**config.mk**
```make
export PLATFORM = ihp-sg13g2
export DESIGN_NAME = mem_access_unit
export DESIGN_NICKNAME = d
export VERILOG_FILES = /design/src/rtl/mem_access_unit.sv
export SDC_FILE = /design/constraint.sdc
export NUM_CORES = 1
export LEC_CHECK = 0
export BUFFER_PORTS_ARGS = -buffer_cell sg13g2_buf_2
export CORE_MARGIN = 20
export CORE_UTILIZATION = 49
export CTS_BUF_LIST = sg13g2_buf_8
export DETAILED_ROUTE_END_ITERATION = 12
export HOLD_SLACK_MARGIN = 0.03
export PLACE_DENSITY = 0.8
export RECOVER_POWER = 50
export SETUP_SLACK_MARGIN = 0.5
export SLEW_MARGIN = 20
export SYNTH_ARGS = -nofsm -noshare
export SYNTH_HDL_FRONTEND = slang
export SYNTH_SLANG_ARGS = --single-unit
```
**constraint.sdc**
```tcl
create_clock -name cpu_clk -period 2.7 [get_ports cpu_clk]
set_clock_uncertainty 0.05 [all_clocks]
set_input_delay 0.27 -clock cpu_clk [delete_from_list [all_inputs] [get_ports cpu_clk]]
set_output_delay 0.27 -clock cpu_clk [all_outputs]
set_load 0.05 [all_outputs]
```
**src/rtl/mem_access_unit.sv**
```systemverilog
// MEM-stage data access unit: turns the latched EX/MEM access into a single
// request/response bus transaction, stalls the pipeline until it completes,
// extends load data and owns the LL/SC link state.
// Optional watchdog abort is built when MEM_TIMEOUT_EN is defined.
module mem_access_unit #(
  parameter int unsigned TIMEOUT_CYCLES = 256
) (
  input  logic        cpu_clk,
  input  logic        cpu_rst,
  input  logic        valid_in,
  input  logic [31:0] addr_in,
  input  logic [31:0] wdata_in,
  input  logic        mem_re_in,
  input  logic [3:0]  ram_we_in,
  input  logic [2:0]  ram_ext_op_in,
  input  logic        ll_in,
  input  logic        sc_in,
  input  logic        flush_in,
  output logic        bus_req,
  output logic [31:0] bus_addr,
  output logic        bus_we,
  output logic [3:0]  bus_wstrb,
  output logic [31:0] bus_wdata,
  input  logic        bus_gnt,
  input  logic        bus_rvalid,
  input  logic [31:0] bus_rdata,
  output logic        suspend_out,
  output logic        done_out,
  output logic [31:0] load_data_out,
  output logic        sc_result_out,
  output logic        addr_err_out,
  output logic        bus_err_out
);

  typedef enum logic [1:0] {StIdle = 2'd0, StReq = 2'd1, StWait = 2'd2} state_e;

  state_e      state_q, state_d;
  logic [31:0] addr_q, addr_d;
  logic [31:0] wdata_q, wdata_d;
  logic [3:0]  wstrb_q, wstrb_d;
  logic        we_q, we_d;
  logic [2:0]  ext_q, ext_d;
  logic        ll_q, ll_d;
  logic        sc_q, sc_d;
  logic        llbit_q, llbit_d;
  logic [29:0] link_addr_q, link_addr_d;

  logic        acc, mis, link_hit, sc_fail, timeout;
  logic        ld_word, ld_half, st_word, st_half;
  logic [31:0] rshift, ext_data;

  // Ext op only describes loads; stores are sized purely by the byte mask.
  assign acc      = valid_in & (mem_re_in | (|ram_we_in));
  assign ld_word  = mem_re_in & (ram_ext_op_in == 3'd0);
  assign ld_half  = mem_re_in & ((ram_ext_op_in == 3'd3) | (ram_ext_op_in == 3'd4));
  assign st_word  = (ram_we_in == 4'b1111);
  assign st_half  = (ram_we_in == 4'b0011);
  assign mis      = ((ld_half | st_half) & addr_in[0]) |
                    ((ld_word | st_word) & (addr_in[1:0] != 2'b00));
  assign link_hit = llbit_q & (link_addr_q == addr_in[31:2]);
  assign sc_fail  = sc_in & ~link_hit;

  assign bus_addr  = {addr_q[31:2], 2'b00};
  assign bus_we    = we_q;
  assign bus_wstrb = wstrb_q;
  assign bus_wdata = wdata_q;

`ifdef MEM_TIMEOUT_EN
  localparam int unsigned CntW = $clog2(TIMEOUT_CYCLES + 1);

  logic [CntW-1:0] cnt_q, cnt_d;

  // Cycles spent in REQ/WAIT; held at zero while idle so every access starts fresh.
  always_comb begin
    cnt_d = '0;
    if (state_q != StIdle) cnt_d = cnt_q + 1'b1;
  end

  // Watchdog counter register.
  always_ff @(posedge cpu_clk or posedge cpu_rst) begin
    if (cpu_rst) cnt_q <= '0;
    else         cnt_q <= cnt_d;
  end

  assign timeout = (cnt_q == CntW'(TIMEOUT_CYCLES - 1));
`else
  logic unused_timeout_cfg;
  assign unused_timeout_cfg = ^TIMEOUT_CYCLES;
  assign timeout = 1'b0;
`endif

  // Align the addressed lane down to bit 0, then sign/zero extend.
  always_comb begin
    rshift = bus_rdata >> {addr_q[1:0], 3'b000};
    case (ext_q)
      3'd1:    ext_data = {{24{rshift[7]}}, rshift[7:0]};
      3'd2:    ext_data = {24'h0, rshift[7:0]};
      3'd3:    ext_data = {{16{rshift[15]}}, rshift[15:0]};
      3'd4:    ext_data = {16'h0, rshift[15:0]};
      default: ext_data = rshift;
    endcase
  end

  // Next-state, link bookkeeping and all handshake outputs.
  always_comb begin
    state_d       = state_q;
    addr_d        = addr_q;
    wdata_d       = wdata_q;
    wstrb_d       = wstrb_q;
    we_d          = we_q;
    ext_d         = ext_q;
    ll_d          = ll_q;
    sc_d          = sc_q;
    llbit_d       = llbit_q;
    link_addr_d   = link_addr_q;
    bus_req       = 1'b0;
    suspend_out   = 1'b0;
    done_out      = 1'b0;
    load_data_out = 32'h0;
    sc_result_out = 1'b0;
    addr_err_out  = 1'b0;
    bus_err_out   = 1'b0;

    unique case (state_q)
      StIdle: begin
        if (valid_in & (~acc | mis | sc_fail)) begin
          // Non-memory, misaligned or doomed SC: retire without touching the bus.
          done_out     = 1'b1;
          addr_err_out = mis & acc;
        end else if (acc) begin
          suspend_out = 1'b1;
          addr_d      = addr_in;
          wdata_d     = wdata_in << {addr_in[1:0], 3'b000};
          wstrb_d     = ram_we_in << addr_in[1:0];
          we_d        = |ram_we_in;
          ext_d       = ram_ext_op_in;
          ll_d        = ll_in;
          sc_d        = sc_in;
          state_d     = StReq;
        end
      end
      StReq, StWait: begin
        suspend_out = 1'b1;
        if (bus_rvalid & ((state_q == StWait) | bus_gnt)) begin
          // Completion: pipeline advances on this edge.
          bus_req       = (state_q == StReq);
          suspend_out   = 1'b0;
          done_out      = 1'b1;
          load_data_out = ext_data;
          sc_result_out = sc_q;
          state_d       = StIdle;
          if (ll_q) begin
            llbit_d     = 1'b1;
            link_addr_d = addr_q[31:2];
          end
          if (we_q & (sc_q | (addr_q[31:2] == link_addr_q))) llbit_d = 1'b0;
        end else if (timeout) begin
          // Abort; request is withheld so no grant can start a stray transfer.
          suspend_out = 1'b0;
          done_out    = 1'b1;
          bus_err_out = 1'b1;
          llbit_d     = 1'b0;
          state_d     = StIdle;
        end else if (state_q == StReq) begin
          bus_req = 1'b1;
          if (bus_gnt) state_d = StWait;
        end
      end
      default: state_d = StIdle;
    endcase

    if (flush_in) llbit_d = 1'b0;

    // Outputs read as zero for as long as reset is held.
    if (cpu_rst) begin
      bus_req       = 1'b0;
      suspend_out   = 1'b0;
      done_out      = 1'b0;
      load_data_out = 32'h0;
      sc_result_out = 1'b0;
      addr_err_out  = 1'b0;
      bus_err_out   = 1'b0;
    end
  end

  // State and latched-access registers.
  always_ff @(posedge cpu_clk or posedge cpu_rst) begin
    if (cpu_rst) begin
      state_q     <= StIdle;
      addr_q      <= 32'h0;
      wdata_q     <= 32'h0;
      wstrb_q     <= 4'h0;
      we_q        <= 1'b0;
      ext_q       <= 3'd0;
      ll_q        <= 1'b0;
      sc_q        <= 1'b0;
      llbit_q     <= 1'b0;
      link_addr_q <= 30'h0;
    end else begin
      state_q     <= state_d;
      addr_q      <= addr_d;
      wdata_q     <= wdata_d;
      wstrb_q     <= wstrb_d;
      we_q        <= we_d;
      ext_q       <= ext_d;
      ll_q        <= ll_d;
      sc_q        <= sc_d;
      llbit_q     <= llbit_d;
      link_addr_q <= link_addr_d;
    end
  end

endmodule

```
==> summary.log, run 1 <==
INFO  worst_setup_path worstPathCellList=nand2_1 -> mux2_1 -> nor2b_1 -> nand2_1 -> buf_2 -> buf_1 -> buf_1 -> a21oi_1 -> buf_2
INFO  worst_setup_path critPathMaxFanout=8
INFO  synthesis      syn-cell-area=0.0117mm^2
INFO  grt            track_usage=0.0897
INFO  timing         pin_slew_with_the_least_headroom_to_its_limit=0.474ns
INFO  timing         maxSlewHeadroom=0.811
INFO  power_and_ir_drop power.leakage=687nW
INFO  synthesis      yosysTopAreaCell=sg13g2_dfrbpq_1
INFO  floorplanning  core=0.0234mm^2
INFO  timing         grt_setup_unrepaired=no
INFO  layout         antenna-diode-count=0
INFO  clock_network  cts.hold.buffers_added=0
INFO  placement      gp_congestion=0.617
INFO  grt            grt_overflow=0
INFO  clock_network  max-clock-path-buffers=2
INFO  clock_network  clock_tree.htree_level_count=4
INFO  timing         hold_viol_final=0
INFO  grt            grt_antenna_before_repair=0
INFO  layout         layout.nets=974
INFO  layout         area_delta_synth_final=16.4%
INFO  clock_network  cts.root.buffer_cell=sg13g2_buf_8
INFO  timing         max_freq=496MHz
INFO  power_and_ir_drop vdd_drop_max=0.00436V
INFO  synthesis      avgSynthCellArea=18.6um^2
INFO  placement      dpl.hpwl=21900um
INFO  timing         final_period_minus_worst_setup_slack=2.02ns
INFO  floorplanning  start_util=0.502
INFO  placement      buffer_ports.inserted=215
INFO  clock_network  clock-sinks=107
INFO  synthesis      synth_simple_gate_area_share=0.128
INFO  synthesis      synth-compound-area-share=0.0677
INFO  routing        detailroute.via_count=5071
INFO  routing        route.final.wire_length=25800um
INFO  synthesis      synth_mux_area_frac=0.215
INFO  hold_path      worstHoldPathType=in2reg
INFO  floorplanning  die-area=0.0379mm^2
INFO  synthesis      synth-seq-cells=107
INFO  timing         final-setup-viol-count=0
INFO  timing         max_fanout_violation_count=1
INFO  power_and_ir_drop powerDensity=436mW/mm^2
INFO  timing         final_min_period_over_clock_period=0.747
INFO  worst_setup_path cp-start-kind=register
INFO  outcome        run_status=complete, but fails checks
INFO  worst_setup_path critical-path-max-stage-delay=0.24ns
INFO  timing         drv_slew=0
INFO  timing         fin_worst_hold_slack=0.112ns
INFO  routing        drt.antenna.violating_nets=0
INFO  synthesis      synth_flop_cell=sg13g2_dfrbpq_1
INFO  floorplanning  die_x=195um
INFO  routing        avgRoutedWirePerCell=29.9um
INFO  grt            grt_max_degree=17
INFO  clock_network  clkLatencyLatePin=0.23ns
INFO  routing        per_cell_via_count_in_the_routed_design=5.86
INFO  clock_network  worst_setup_hold_path_clk_slew=0.03ns
INFO  synthesis      post_synth_most_frequent_cells=sg13g2_mux2_1, sg13g2_dfrbpq_1, sg13g2_buf_1, sg13g2_a21oi_1, sg13g2_xnor2_1
INFO  synthesis      yosys.cell_count.top_type=sg13g2_mux2_1
INFO  outcome        failing_checks=max-fanout violations
INFO  worst_setup_path worst_setup_path_end_kind=output port
INFO  routing        first_pass_iters=4
INFO  synthesis      ys_top_cells_by_area=sg13g2_dfrbpq_1, sg13g2_mux2_1, sg13g2_xnor2_1, sg13g2_a21oi_1, sg13g2_buf_1
INFO  worst_setup_path worst_ep_arrival_time=1.70ns
INFO  clock_network  cts_resized=0
INFO  power_and_ir_drop power.net_switching=1.80mW
INFO  flow_run       max_cap_violations=0
INFO  synthesis      yosys_warnings=1
INFO  worst_setup_path critPathSlowestCell=sg13g2_dfrbpq_1
INFO  floorplanning  die_y=195um
INFO  synthesis      synthDominantCellAreaShare=0.446
INFO  power_and_ir_drop power.share.switching=0.302
INFO  floorplanning  well_tap_count=0
INFO  routing        initialDrtViolationCount=225
INFO  routing        route.detailed.drc=0
INFO  synthesis      syn-instance-count=633
INFO  power_and_ir_drop cellInternalPower=4.16mW
INFO  clock_network  cts_post_setup_buffers_inserted=0
INFO  layout         drive_gt1_frac=0.195
INFO  floorplanning  fp-row-count=40
INFO  timing         totalNegativeSetupSlack=0ns
INFO  synthesis      synth_comb_area_leader=multiplexers
INFO  grt            grt_pass1_vias=5188
INFO  synthesis      synth_seq_area_share=0.446
INFO  worst_setup_path path_class=reg2out
INFO  power_and_ir_drop combPwrFrac=0.326
INFO  synthesis      yosys.area_share.xor_xnor=0.0717
INFO  floorplanning  ioPinCount=219
INFO  worst_setup_path cp_data_required_time=2.38ns
INFO  power_and_ir_drop relative_contribution_of_sequential_cells_to_total_power=0.533
INFO  power_and_ir_drop p_clk_frac=0.141
INFO  grt            grt_pass1_wl=38600um
INFO  clock_network  clock_tree_from_tritoncts=built
INFO  clock_network  total_cts_buffers=17
INFO  synthesis      synthDistinctLibCells=35
## routing by layer
| layer | track usage | routed length, um | vias up | share of wire |
|---|---|---|---|---|
| Metal5 | 0 | 0 | - | 0 |
| Metal1 | - | - | 2703 | - |
| Metal4 | 0 | 540 | 0 | 0.021 |
| Metal2 | 0.237 | 14400 | 2291 | 0.56 |
| Metal3 | 0.134 | 10900 | 77 | 0.42 |
## worst max-delay path, delay by kind of cell (launching register included)
| kind | cells | cell delay (ns) |
|---|---|---|
| AOI/OAI and AO/OA | 1 | 0.10 |
| buffers and inverters | 4 | 0.62 |
| DFF | 1 | 0.24 |
| muxes | 1 | 0.13 |
| and+or+nand+nor | 3 | 0.36 |
## final timing paths
| kind | from | endpoint | slack, ns | depth (start not counted) |
|---|---|---|---|---|
| worst max register to register | link_addr_q[21] | bus_wdata[3] | 0.72 | 9 |
| worst min register to register | sc_q | sc_q | 0.26 | 2 |
| min in group asynchronous | cpu_rst | bus_wstrb[1] | 0.49 | 3 |
| max in group asynchronous | cpu_rst | link_addr_q[5] | 1.02 | 7 |
| worst max-delay path | state_q[0] | load_data_out[26] | 0.68 | 9 |
| worst min-delay path | flush_in | llbit_q | 0.11 | 2 |
## cell families after synthesis
kind of cell,after synthesis
compound gates,84
xor+xnor,58
buf+inv,74
flops,107
mux,137
other cells,1
simple gates,172
## state kept, by name, summed over array words and instances (netlist names)
name / cells
llbit_q: 1
ext_q: 3
bus_wstrb: 4
ll_q: 1
link_addr_q: 30
bus_we: 1
addr_q: 32
sc_q: 1
state_q: 2
bus_wdata: 32
## placed cells by master (no fill, tap or decap), drive strengths merged
| cell | count |
|---|---|
| nor2b | 30 |
| o21ai | 22 |
| xnor2 | 47 |
| and3 | 1 |
| or3 | 1 |
| nor3 | 9 |
| a21oi | 50 |
| and2 | 13 |
| nand4 | 13 |
| a21o | 2 |
| or4 | 1 |
| nor4 | 5 |
| mux4 | 2 |
| tielo | 3 |
| dfrbpq | 107 |
| xor2 | 11 |
| nand3b | 3 |
| buf | 293 |
| nand3 | 6 |
| nor2 | 40 |
| mux2 | 135 |
| nand2 | 32 |
| and4 | 1 |
| or2 | 2 |
| inv | 11 |
| nand2b | 15 |
| a22oi | 8 |
| a221oi | 2 |
## power by group through the flow
stage	combinational, mW	sequential [mW]	clock, mW
CTS	2.02	3.18	0.860
floorplan	1.37	3.34	0
global placement	2.00	3.18	0
global route	2.09	3.23	0.916
finish	1.94	3.17	0.843
detailed placement	2.01	3.20	0
## final cells by class
type / count / area (um^2)
clock buffer: 17 / 401
tie: 3 / 21.8
fill: 1255 / 9700
multi-input combinational: 451 / 5670
sequential: 107 / 5240
clock inverter: 5 / 27.2
timing repair buffer: 276 / 2270
inverter: 6 / 34.5
## metrics by stage
step	area [um^2]	instances	util	total power, mW	worst slack [ns]
floorplan	11800	635	-	4.71	0.756
global placement	13400	843	0.572	5.18	0.647
detailed placement	13400	843	0.572	5.22	0.573
CTS	13800	865	0.590	6.06	0.671
global route	13700	865	0.585	6.23	0.536
finish	13700	865	0.585	5.96	0.684
(Power assumes the default switching activity.)
==> run 2: changes to the inputs <==
clock period = 1.7 ns   (was 2.7 ns; I/O delays follow)
==> run 2 against run 1 <==
Net effect:
- the run ends with max-fanout violations, negative setup slack unresolved
- sequential power rose by 60%
- largest power group unchanged
- total power increased by 69%
- hold slack lost 0.028 ns
- critical path type unchanged
- count of clock-buffer cells in the layout unchanged
- largest cell class unchanged
==> summary.log, run 2 (same netlist as run 1, synthesis figures left out) <==
INFO  grt            grt_pass1_vias=5524 [was 5188]
INFO  layout         fin_util=0.672 [was 0.585]
INFO  timing         drv_slew=0 [unchanged]
INFO  hold_path      worstHoldPathType=in2reg [unchanged]
INFO  layout         layout.nets=1022 [was 974]
INFO  floorplanning  well_tap_count=0 [unchanged]
INFO  routing        per_cell_via_count_in_the_routed_design=5.90 [was 5.86]
INFO  power_and_ir_drop total_power=10.1mW [was 5.96 mW]
INFO  timing         max_freq=570MHz
INFO  placement      post-place-ws=-0.0679ns [was 0.573 ns]
INFO  timing         fin_worst_hold_slack=0.0837ns [was 0.112 ns]
INFO  floorplanning  core=0.0234mm^2 [unchanged]
INFO  timing         final_period_minus_worst_setup_slack=1.76ns
INFO  outcome        failing_checks=max-fanout violations, negative setup slack [was max-fanout violations]
INFO  grt            grt_max_degree=17 [unchanged]
INFO  clock_network  clock_tree.htree_level_count=4 [unchanged]
INFO  clock_network  total_cts_buffers=17 [unchanged]
INFO  routing        drt.antenna.violating_nets=0 [unchanged]
INFO  floorplanning  die-area=0.0379mm^2 [unchanged]
INFO  timing         pin_slew_with_the_least_headroom_to_its_limit=0.428ns [was 0.474 ns]
INFO  clock_network  clkLatencyLatePin=0.24ns [was 0.23 ns]
INFO  timing         final-setup-viol-count=54 [was 0]
INFO  timing         max_fanout_violation_count=1 [unchanged]
INFO  grt            track_usage=0.0976 [was 0.0897]
INFO  floorplanning  fp-row-count=40 [unchanged]
INFO  clock_network  clock_tree_from_tritoncts=built [unchanged]
INFO  timing         maxSlewHeadroom=0.829 [was 0.811]
INFO  grt            grt_overflow=0 [unchanged]
INFO  routing        uppermost_metal_layer_occupied_by_signal_nets=Metal4 [unchanged]
INFO  routing        amount_of_wire_on_metal4_after_detailed_routing=836um [was 540 um]
INFO  layout         area_delta_synth_final=33.8% [was 16.4%]
INFO  placement      placedCellCount=855 [was 843]
INFO  worst_setup_path worst_ep_arrival_time=1.54ns [was 1.70 ns]
INFO  layout         layout.cells.most_common=sg13g2_mux2_1 [was sg13g2_buf_2]
INFO  layout         layout.cell_area.non_filler=0.0157mm^2 [was 0.0137 mm^2]
INFO  placement      buffer_ports.inserted=215 [unchanged]
INFO  routing        metal2Wirelength=16100um [was 14400 um]
INFO  worst_setup_path critPathMaxFanout=3 [was 8]
INFO  routing        initialDrtViolationCount=274 [was 225]
INFO  floorplanning  start_util=0.502 [unchanged]
INFO  routing        detailroute.via_count=5438 [was 5071]
INFO  timing         totalNegativeSetupSlack=-0.945ns [was 0 ns]
INFO  grt            grt_antenna_before_repair=0 [unchanged]
INFO  outcome        run_status=complete, but fails checks [unchanged]
INFO  timing         hold_viol_final=0 [unchanged]
INFO  power_and_ir_drop power.leakage=620nW [was 687 nW]
INFO  power_and_ir_drop powerDensity=641mW/mm^2 [was 436 mW/mm^2]
INFO  worst_setup_path cp_data_required_time=1.48ns [was 2.38 ns]
INFO  floorplanning  die_y=195um [unchanged]
INFO  layout         final-instance-count-excl-fill=922 [was 865]
INFO  layout         fillers=1109 [was 1255]
INFO  routing        route.final.wire_length=28500um [was 25800 um]
INFO  placement      gp_congestion=0.623 [was 0.617]
INFO  layout         commonest_cells_after_routing_fill_and_taps_aside=sg13g2_mux2_1, sg13g2_buf_1, sg13g2_buf_2, sg13g2_dfrbpq_1, sg13g2_buf_8 [was sg13g2_buf_2, sg13g2_mux2_1, sg13g2_buf_1, sg13g2_dfrbpq_1, sg13g2_a21oi_1]
INFO  worst_setup_path path_class=reg2out [unchanged]
INFO  routing        route.detailed.drc=0 [unchanged]
INFO  grt            grt_pass1_wl=41800um [was 38600 um]
INFO  worst_setup_path worst_setup_path_end_kind=output port [unchanged]
INFO  routing        first_pass_iters=4 [unchanged]
INFO  floorplanning  ioPinCount=219 [unchanged]
INFO  timing         worst_slack=-0.0559ns [was 0.684 ns]
INFO  worst_setup_path cp-start-kind=register [unchanged]
INFO  layout         antenna-diode-count=0 [unchanged]
INFO  floorplanning  die_x=195um [unchanged]
INFO  power_and_ir_drop vdd_drop_max=0.00773V [was 0.00436 V]
INFO  placement      dpl.hpwl=22400um [was 21900 um]
INFO  clock_network  cts.root.buffer_cell=sg13g2_buf_8 [unchanged]
INFO  clock_network  worst_setup_hold_path_clk_slew=0.04ns [was 0.03 ns]
INFO  timing         grt_setup_unrepaired=yes [was no]
INFO  clock_network  clock-sinks=107 [unchanged]
INFO  flow_run       max_cap_violations=0 [unchanged]
INFO  routing        detailroute.wirelength.metal3=11600um [was 10900 um]
INFO  clock_network  max-clock-path-buffers=2 [unchanged]
INFO  routing        avgRoutedWirePerCell=30.9um [was 29.9 um]
INFO  timing         final_min_period_over_clock_period=1.03
INFO  placement      detailed_place.area=0.0139mm^2 [was 0.0134 mm^2]
INFO  layout         drive_gt1_frac=0.304 [was 0.195]
==> run 2: changes by cell type in the layout (fill, tap and decap cells not counted), sizes merged <==
cell         change
buf             +46
dlygate4sd3      +2
inv              +9
==> run 2: cell type report <==
class	count	area, um^2	share of cell area
multi-input combinational	451	5920	0.377
sequential	107	5270	0.336
timing repair buffer	324	3980	0.253
clock buffer	17	401	0.0255
clock inverter	14	76.2	0.00485
inverter	6	43.5	0.00277
tie	3	21.8	0.00139
==> run 2: metal layers <==
layer   global-route usage  up-vias
Metal1                   -     2816
Metal2               0.262     2492
Metal3               0.140      130
Metal4             0.00256        0
Metal5                   0        -
==> run 2: critical path, stage by stage, from the launching register on <==
cell and delay [ns]:
sg13g2_dfrbpq_1 0.22, sg13g2_xnor2_1 0.11, sg13g2_nand4_1 0.15, sg13g2_nor4_2 0.18
sg13g2_and4_2 0.24, sg13g2_o21ai_1 0.11, sg13g2_buf_1 0.10, sg13g2_a21oi_2 0.08
sg13g2_buf_8 0.11
==> run 2: final timing paths <==
| check | slack, ns | cells after the start | from | to |
|---|---|---|---|---|
| setup reg to reg | -0.04 | 9 | link_addr_q[16] | ext_q[0] |
| setup / recovery | -0.06 | 8 | link_addr_q[16] | suspend_out |
| min in group asynchronous | 0.29 | 2 | cpu_rst | bus_wstrb[3] |
| hold / removal | 0.08 | 2 | addr_in[11] | addr_q[11] |
| hold reg to reg | 0.26 | 2 | llbit_q | llbit_q |
| max in group asynchronous | 0.53 | 5 | cpu_rst | addr_q[23] |
==> run 2: what timing repair did <==
action                                  4_1_cts  5_1_grt
gates resized for setup                     135       27
setup buffers                                22       12
hold buffers                                  2        0
hold endpoints to repair                      2        0
pin swaps                                    17       16
endpoints found under the setup margin      140      135
==> run 2: where the power goes <==
part	internal [mW]	total, mW	switching, mW
clock network	0.755	1.39	0.634
registers	4.57	5.08	0.509
logic	1.68	3.60	1.92
==> run 3: changes to the inputs <==
PLACE_DENSITY = 0.88   (was 0.8)
==> run 3 against run 2 <==
Net effect:
- the flow still finishes with violations (max-fanout violations, negative setup slack)
- wire length grew 11%
- critical path depth is the same
- sequential share of layout area shrank 1.3 points
- largest power group unchanged
==> summary.log, run 3 (same netlist as run 1, synthesis figures left out) <==
INFO  layout         layout.cell_area.non_filler=0.0163mm^2 [was 0.0157 mm^2]
INFO  outcome        run_status=complete, but fails checks [unchanged]
INFO  layout         drive_gt1_frac=0.338 [was 0.304]
INFO  routing        amount_of_wire_on_metal4_after_detailed_routing=1840um [was 836 um]
INFO  power_and_ir_drop powerDensity=637mW/mm^2 [was 641 mW/mm^2]
INFO  power_and_ir_drop vdd_drop_max=0.00807V [was 0.00773 V]
INFO  routing        detailroute.wirelength.metal3=12500um [was 11600 um]
INFO  timing         grt_setup_unrepaired=yes [unchanged]
INFO  placement      post-place-ws=-0.0467ns [was -0.0679 ns]
INFO  layout         fillers=1011 [was 1109]
INFO  timing         final_min_period_over_clock_period=1.06 [was 1.03]
INFO  worst_setup_path worst_r2r_endpoint=bus_wstrb[1] [was ext_q[0]]
INFO  clock_network  cts.root.buffer_cell=sg13g2_buf_8 [unchanged]
INFO  routing        drt.antenna.violating_nets=0 [unchanged]
INFO  floorplanning  die_y=195um [unchanged]
INFO  placement      gp_congestion=0.625 [was 0.623]
INFO  timing         max_fanout_violation_count=1 [unchanged]
INFO  timing         maxSlewHeadroom=0.843 [was 0.829]
INFO  timing         drv_slew=0 [unchanged]
INFO  timing         fin_worst_hold_slack=0.0810ns [was 0.0837 ns]
INFO  clock_network  clkLatencyLatePin=0.24ns [about the same]
INFO  timing         final-setup-viol-count=60 [was 54]
INFO  floorplanning  well_tap_count=0 [unchanged]
INFO  hold_path      endpoint_of_the_worst_hold_timing_path=ll_q [was addr_q[11]]
INFO  worst_setup_path cp-start-kind=register [unchanged]
INFO  worst_setup_path worst_ep_arrival_time=1.59ns [was 1.54 ns]
INFO  placement      detailed_place.area=0.0138mm^2 [was 0.0139 mm^2]
INFO  placement      buffer_ports.inserted=215 [unchanged]
INFO  routing        detailroute.via_count=5842 [was 5438]
INFO  clock_network  max-clock-path-buffers=2 [unchanged]
INFO  floorplanning  start_util=0.502 [unchanged]
INFO  layout         layout.cells.most_common=sg13g2_buf_2 [was sg13g2_mux2_1]
INFO  timing         pin_slew_with_the_least_headroom_to_its_limit=0.394ns [was 0.428 ns]
INFO  grt            track_usage=0.106 [was 0.0976]
INFO  routing        uppermost_metal_layer_occupied_by_signal_nets=Metal4 [unchanged]
INFO  worst_setup_path cp_data_required_time=1.48ns [about the same]
INFO  placement      dpl.hpwl=22800um [was 22400 um]
INFO  timing         hold_viol_final=0 [unchanged]
INFO  layout         commonest_cells_after_routing_fill_and_taps_aside=sg13g2_buf_2, sg13g2_mux2_1, sg13g2_buf_1, sg13g2_dfrbpq_1, sg13g2_buf_8 [was sg13g2_mux2_1, sg13g2_buf_1, sg13g2_buf_2, sg13g2_dfrbpq_1, sg13g2_buf_8]
INFO  worst_setup_path worst-r2r-setup-slack=-0.04ns [about the same]
INFO  grt            grt_pass1_vias=5757 [was 5524]
INFO  layout         antenna-diode-count=0 [unchanged]
INFO  grt            grt_pass1_wl=45200um [was 41800 um]
INFO  outcome        failing_checks=max-fanout violations, negative setup slack [unchanged]
INFO  floorplanning  core=0.0234mm^2 [unchanged]
INFO  floorplanning  ioPinCount=219 [unchanged]
INFO  floorplanning  fp-row-count=40 [unchanged]
INFO  routing        first_pass_iters=5 [was 4]
INFO  worst_setup_path worst_setup_path_end_kind=output port [unchanged]
INFO  worst_setup_path critPathMaxFanout=3 [unchanged]
INFO  timing         worst_slack=-0.105ns [was -0.0559 ns]
INFO  hold_path      hold_path_startpoint=ll_in [was addr_in[11]]
INFO  layout         area_delta_synth_final=39.0% [was 33.8%]
INFO  routing        route.final.wire_length=31600um [was 28500 um]
INFO  power_and_ir_drop power.leakage=608nW [was 620 nW]
INFO  worst_setup_path worstRegToRegCells=9 [unchanged]
INFO  clock_network  clock_tree_from_tritoncts=built [unchanged]
INFO  worst_setup_path critical-path-max-stage-delay=0.24ns [about the same]
INFO  routing        route.detailed.drc=0 [unchanged]
INFO  floorplanning  die-area=0.0379mm^2 [unchanged]
INFO  clock_network  total_cts_buffers=17 [unchanged]
INFO  clock_network  clock-sinks=107 [unchanged]
INFO  routing        initialDrtViolationCount=327 [was 274]
INFO  grt            grt_max_degree=17 [unchanged]
INFO  grt            grt_antenna_before_repair=0 [unchanged]
INFO  clock_network  clock_tree.htree_level_count=4 [unchanged]
INFO  worst_setup_path critPathSlowestCell=sg13g2_and4_2 [unchanged]
INFO  layout         layout.nets=1037 [was 1022]
INFO  worst_setup_path r2r-start=link_addr_q[16] [unchanged]
INFO  routing        metal2Wirelength=17200um [was 16100 um]
INFO  worst_setup_path worstPathCellList=xnor2_1 -> nand4_1 -> nor4_2 -> and4_2 -> o21ai_1 -> buf_1 -> a21oi_2 -> buf_8 [unchanged]
INFO  routing        avgRoutedWirePerCell=33.7um [was 30.9 um]
INFO  clock_network  worst_setup_hold_path_clk_slew=0.04ns [about the same]
INFO  timing         final_period_minus_worst_setup_slack=1.81ns [was 1.76 ns]
INFO  worst_setup_path path_class=reg2out [unchanged]
INFO  floorplanning  die_x=195um [unchanged]
INFO  grt            grt_overflow=0 [unchanged]
INFO  flow_run       max_cap_violations=0 [unchanged]
INFO  timing         max_freq=554MHz [was 570 MHz]
INFO  hold_path      worstHoldPathType=in2reg [unchanged]
INFO  layout         fin_util=0.698 [was 0.672]
INFO  routing        per_cell_via_count_in_the_routed_design=6.23 [was 5.90]
INFO  hold_path      worst_hold_path.num_cells=2 [unchanged]
-- run 3: timing repair --
| action | 4_1_cts | 5_1_grt |
|---|---|---|
| endpoints found under the hold margin | 2 | 0 |
| gates cloned | 0 | 0 |
| pin swaps | 19 | 18 |
| setup buffers | 33 | 21 |
| hold buffers | 2 | 0 |
| setup endpoints to repair | 140 | 141 |
| resized for setup | 141 | 49 |
-- run 3: worst max-delay path: cells and delay by family, from the launching register on --
family / cells / cell delay (ns)
AO/OA/AOI/OAI: 2 / 0.20
XOR/XNOR: 1 / 0.12
buffers and inverters: 2 / 0.21
flip-flops: 1 / 0.21
AND/OR/NAND/NOR: 3 / 0.61
-- run 3: layer usage --
layer,up-vias,global-route usage
Metal1,2850,-
Metal2,2763,0.280
Metal3,229,0.151
Metal4,0,0.00884
Metal5,-,0
-- run 3: worst max path at each step --
| stage | to | cells after the start | slack, ns | startpoint |
|---|---|---|---|---|
| after floorplan | bus_wdata[0] | 9 | 0.29 | link_addr_q[26] |
| after global placement | addr_q[18] | 10 | -0.01 | addr_in[16] |
| after detailed placement | addr_q[16] | 11 | -0.05 | addr_in[6] |
| after CTS | suspend_out | 8 | -0.12 | link_addr_q[14] |
| after global routing | suspend_out | 9 | -0.20 | link_addr_q[4] |
| final | suspend_out | 8 | -0.11 | link_addr_q[16] |
-- run 3: final cells by class --
cell class / instances / area [um^2] / area share
timing repair buffer: 339 / 4570 / 0.280
inverter: 6 / 52.6 / 0.00322
clock buffer: 17 / 401 / 0.0246
tie: 3 / 21.8 / 0.00133
sequential: 107 / 5260 / 0.322
clock inverter: 15 / 81.6 / 0.00500
multi-input combinational: 451 / 5930 / 0.363
-- run 3: per-stage QoR --
| step | cells | TNS [ns] | power [mW] |
|---|---|---|---|
| floorplan | 635 | 0 | 7.61 |
| global placement | 850 | -0.159 | 8.39 |
| detailed placement | 850 | -1.40 | 8.47 |
| CTS | 917 | -1.11 | 10.2 |
| global route | 938 | -7.32 | 10.8 |
| finish | 938 | -1.30 | 10.4 |
-- run 3: power by group --
part,switching (mW),internal (mW)
registers,0.546,4.56
clock network,0.639,0.757
logic,2.05,1.85
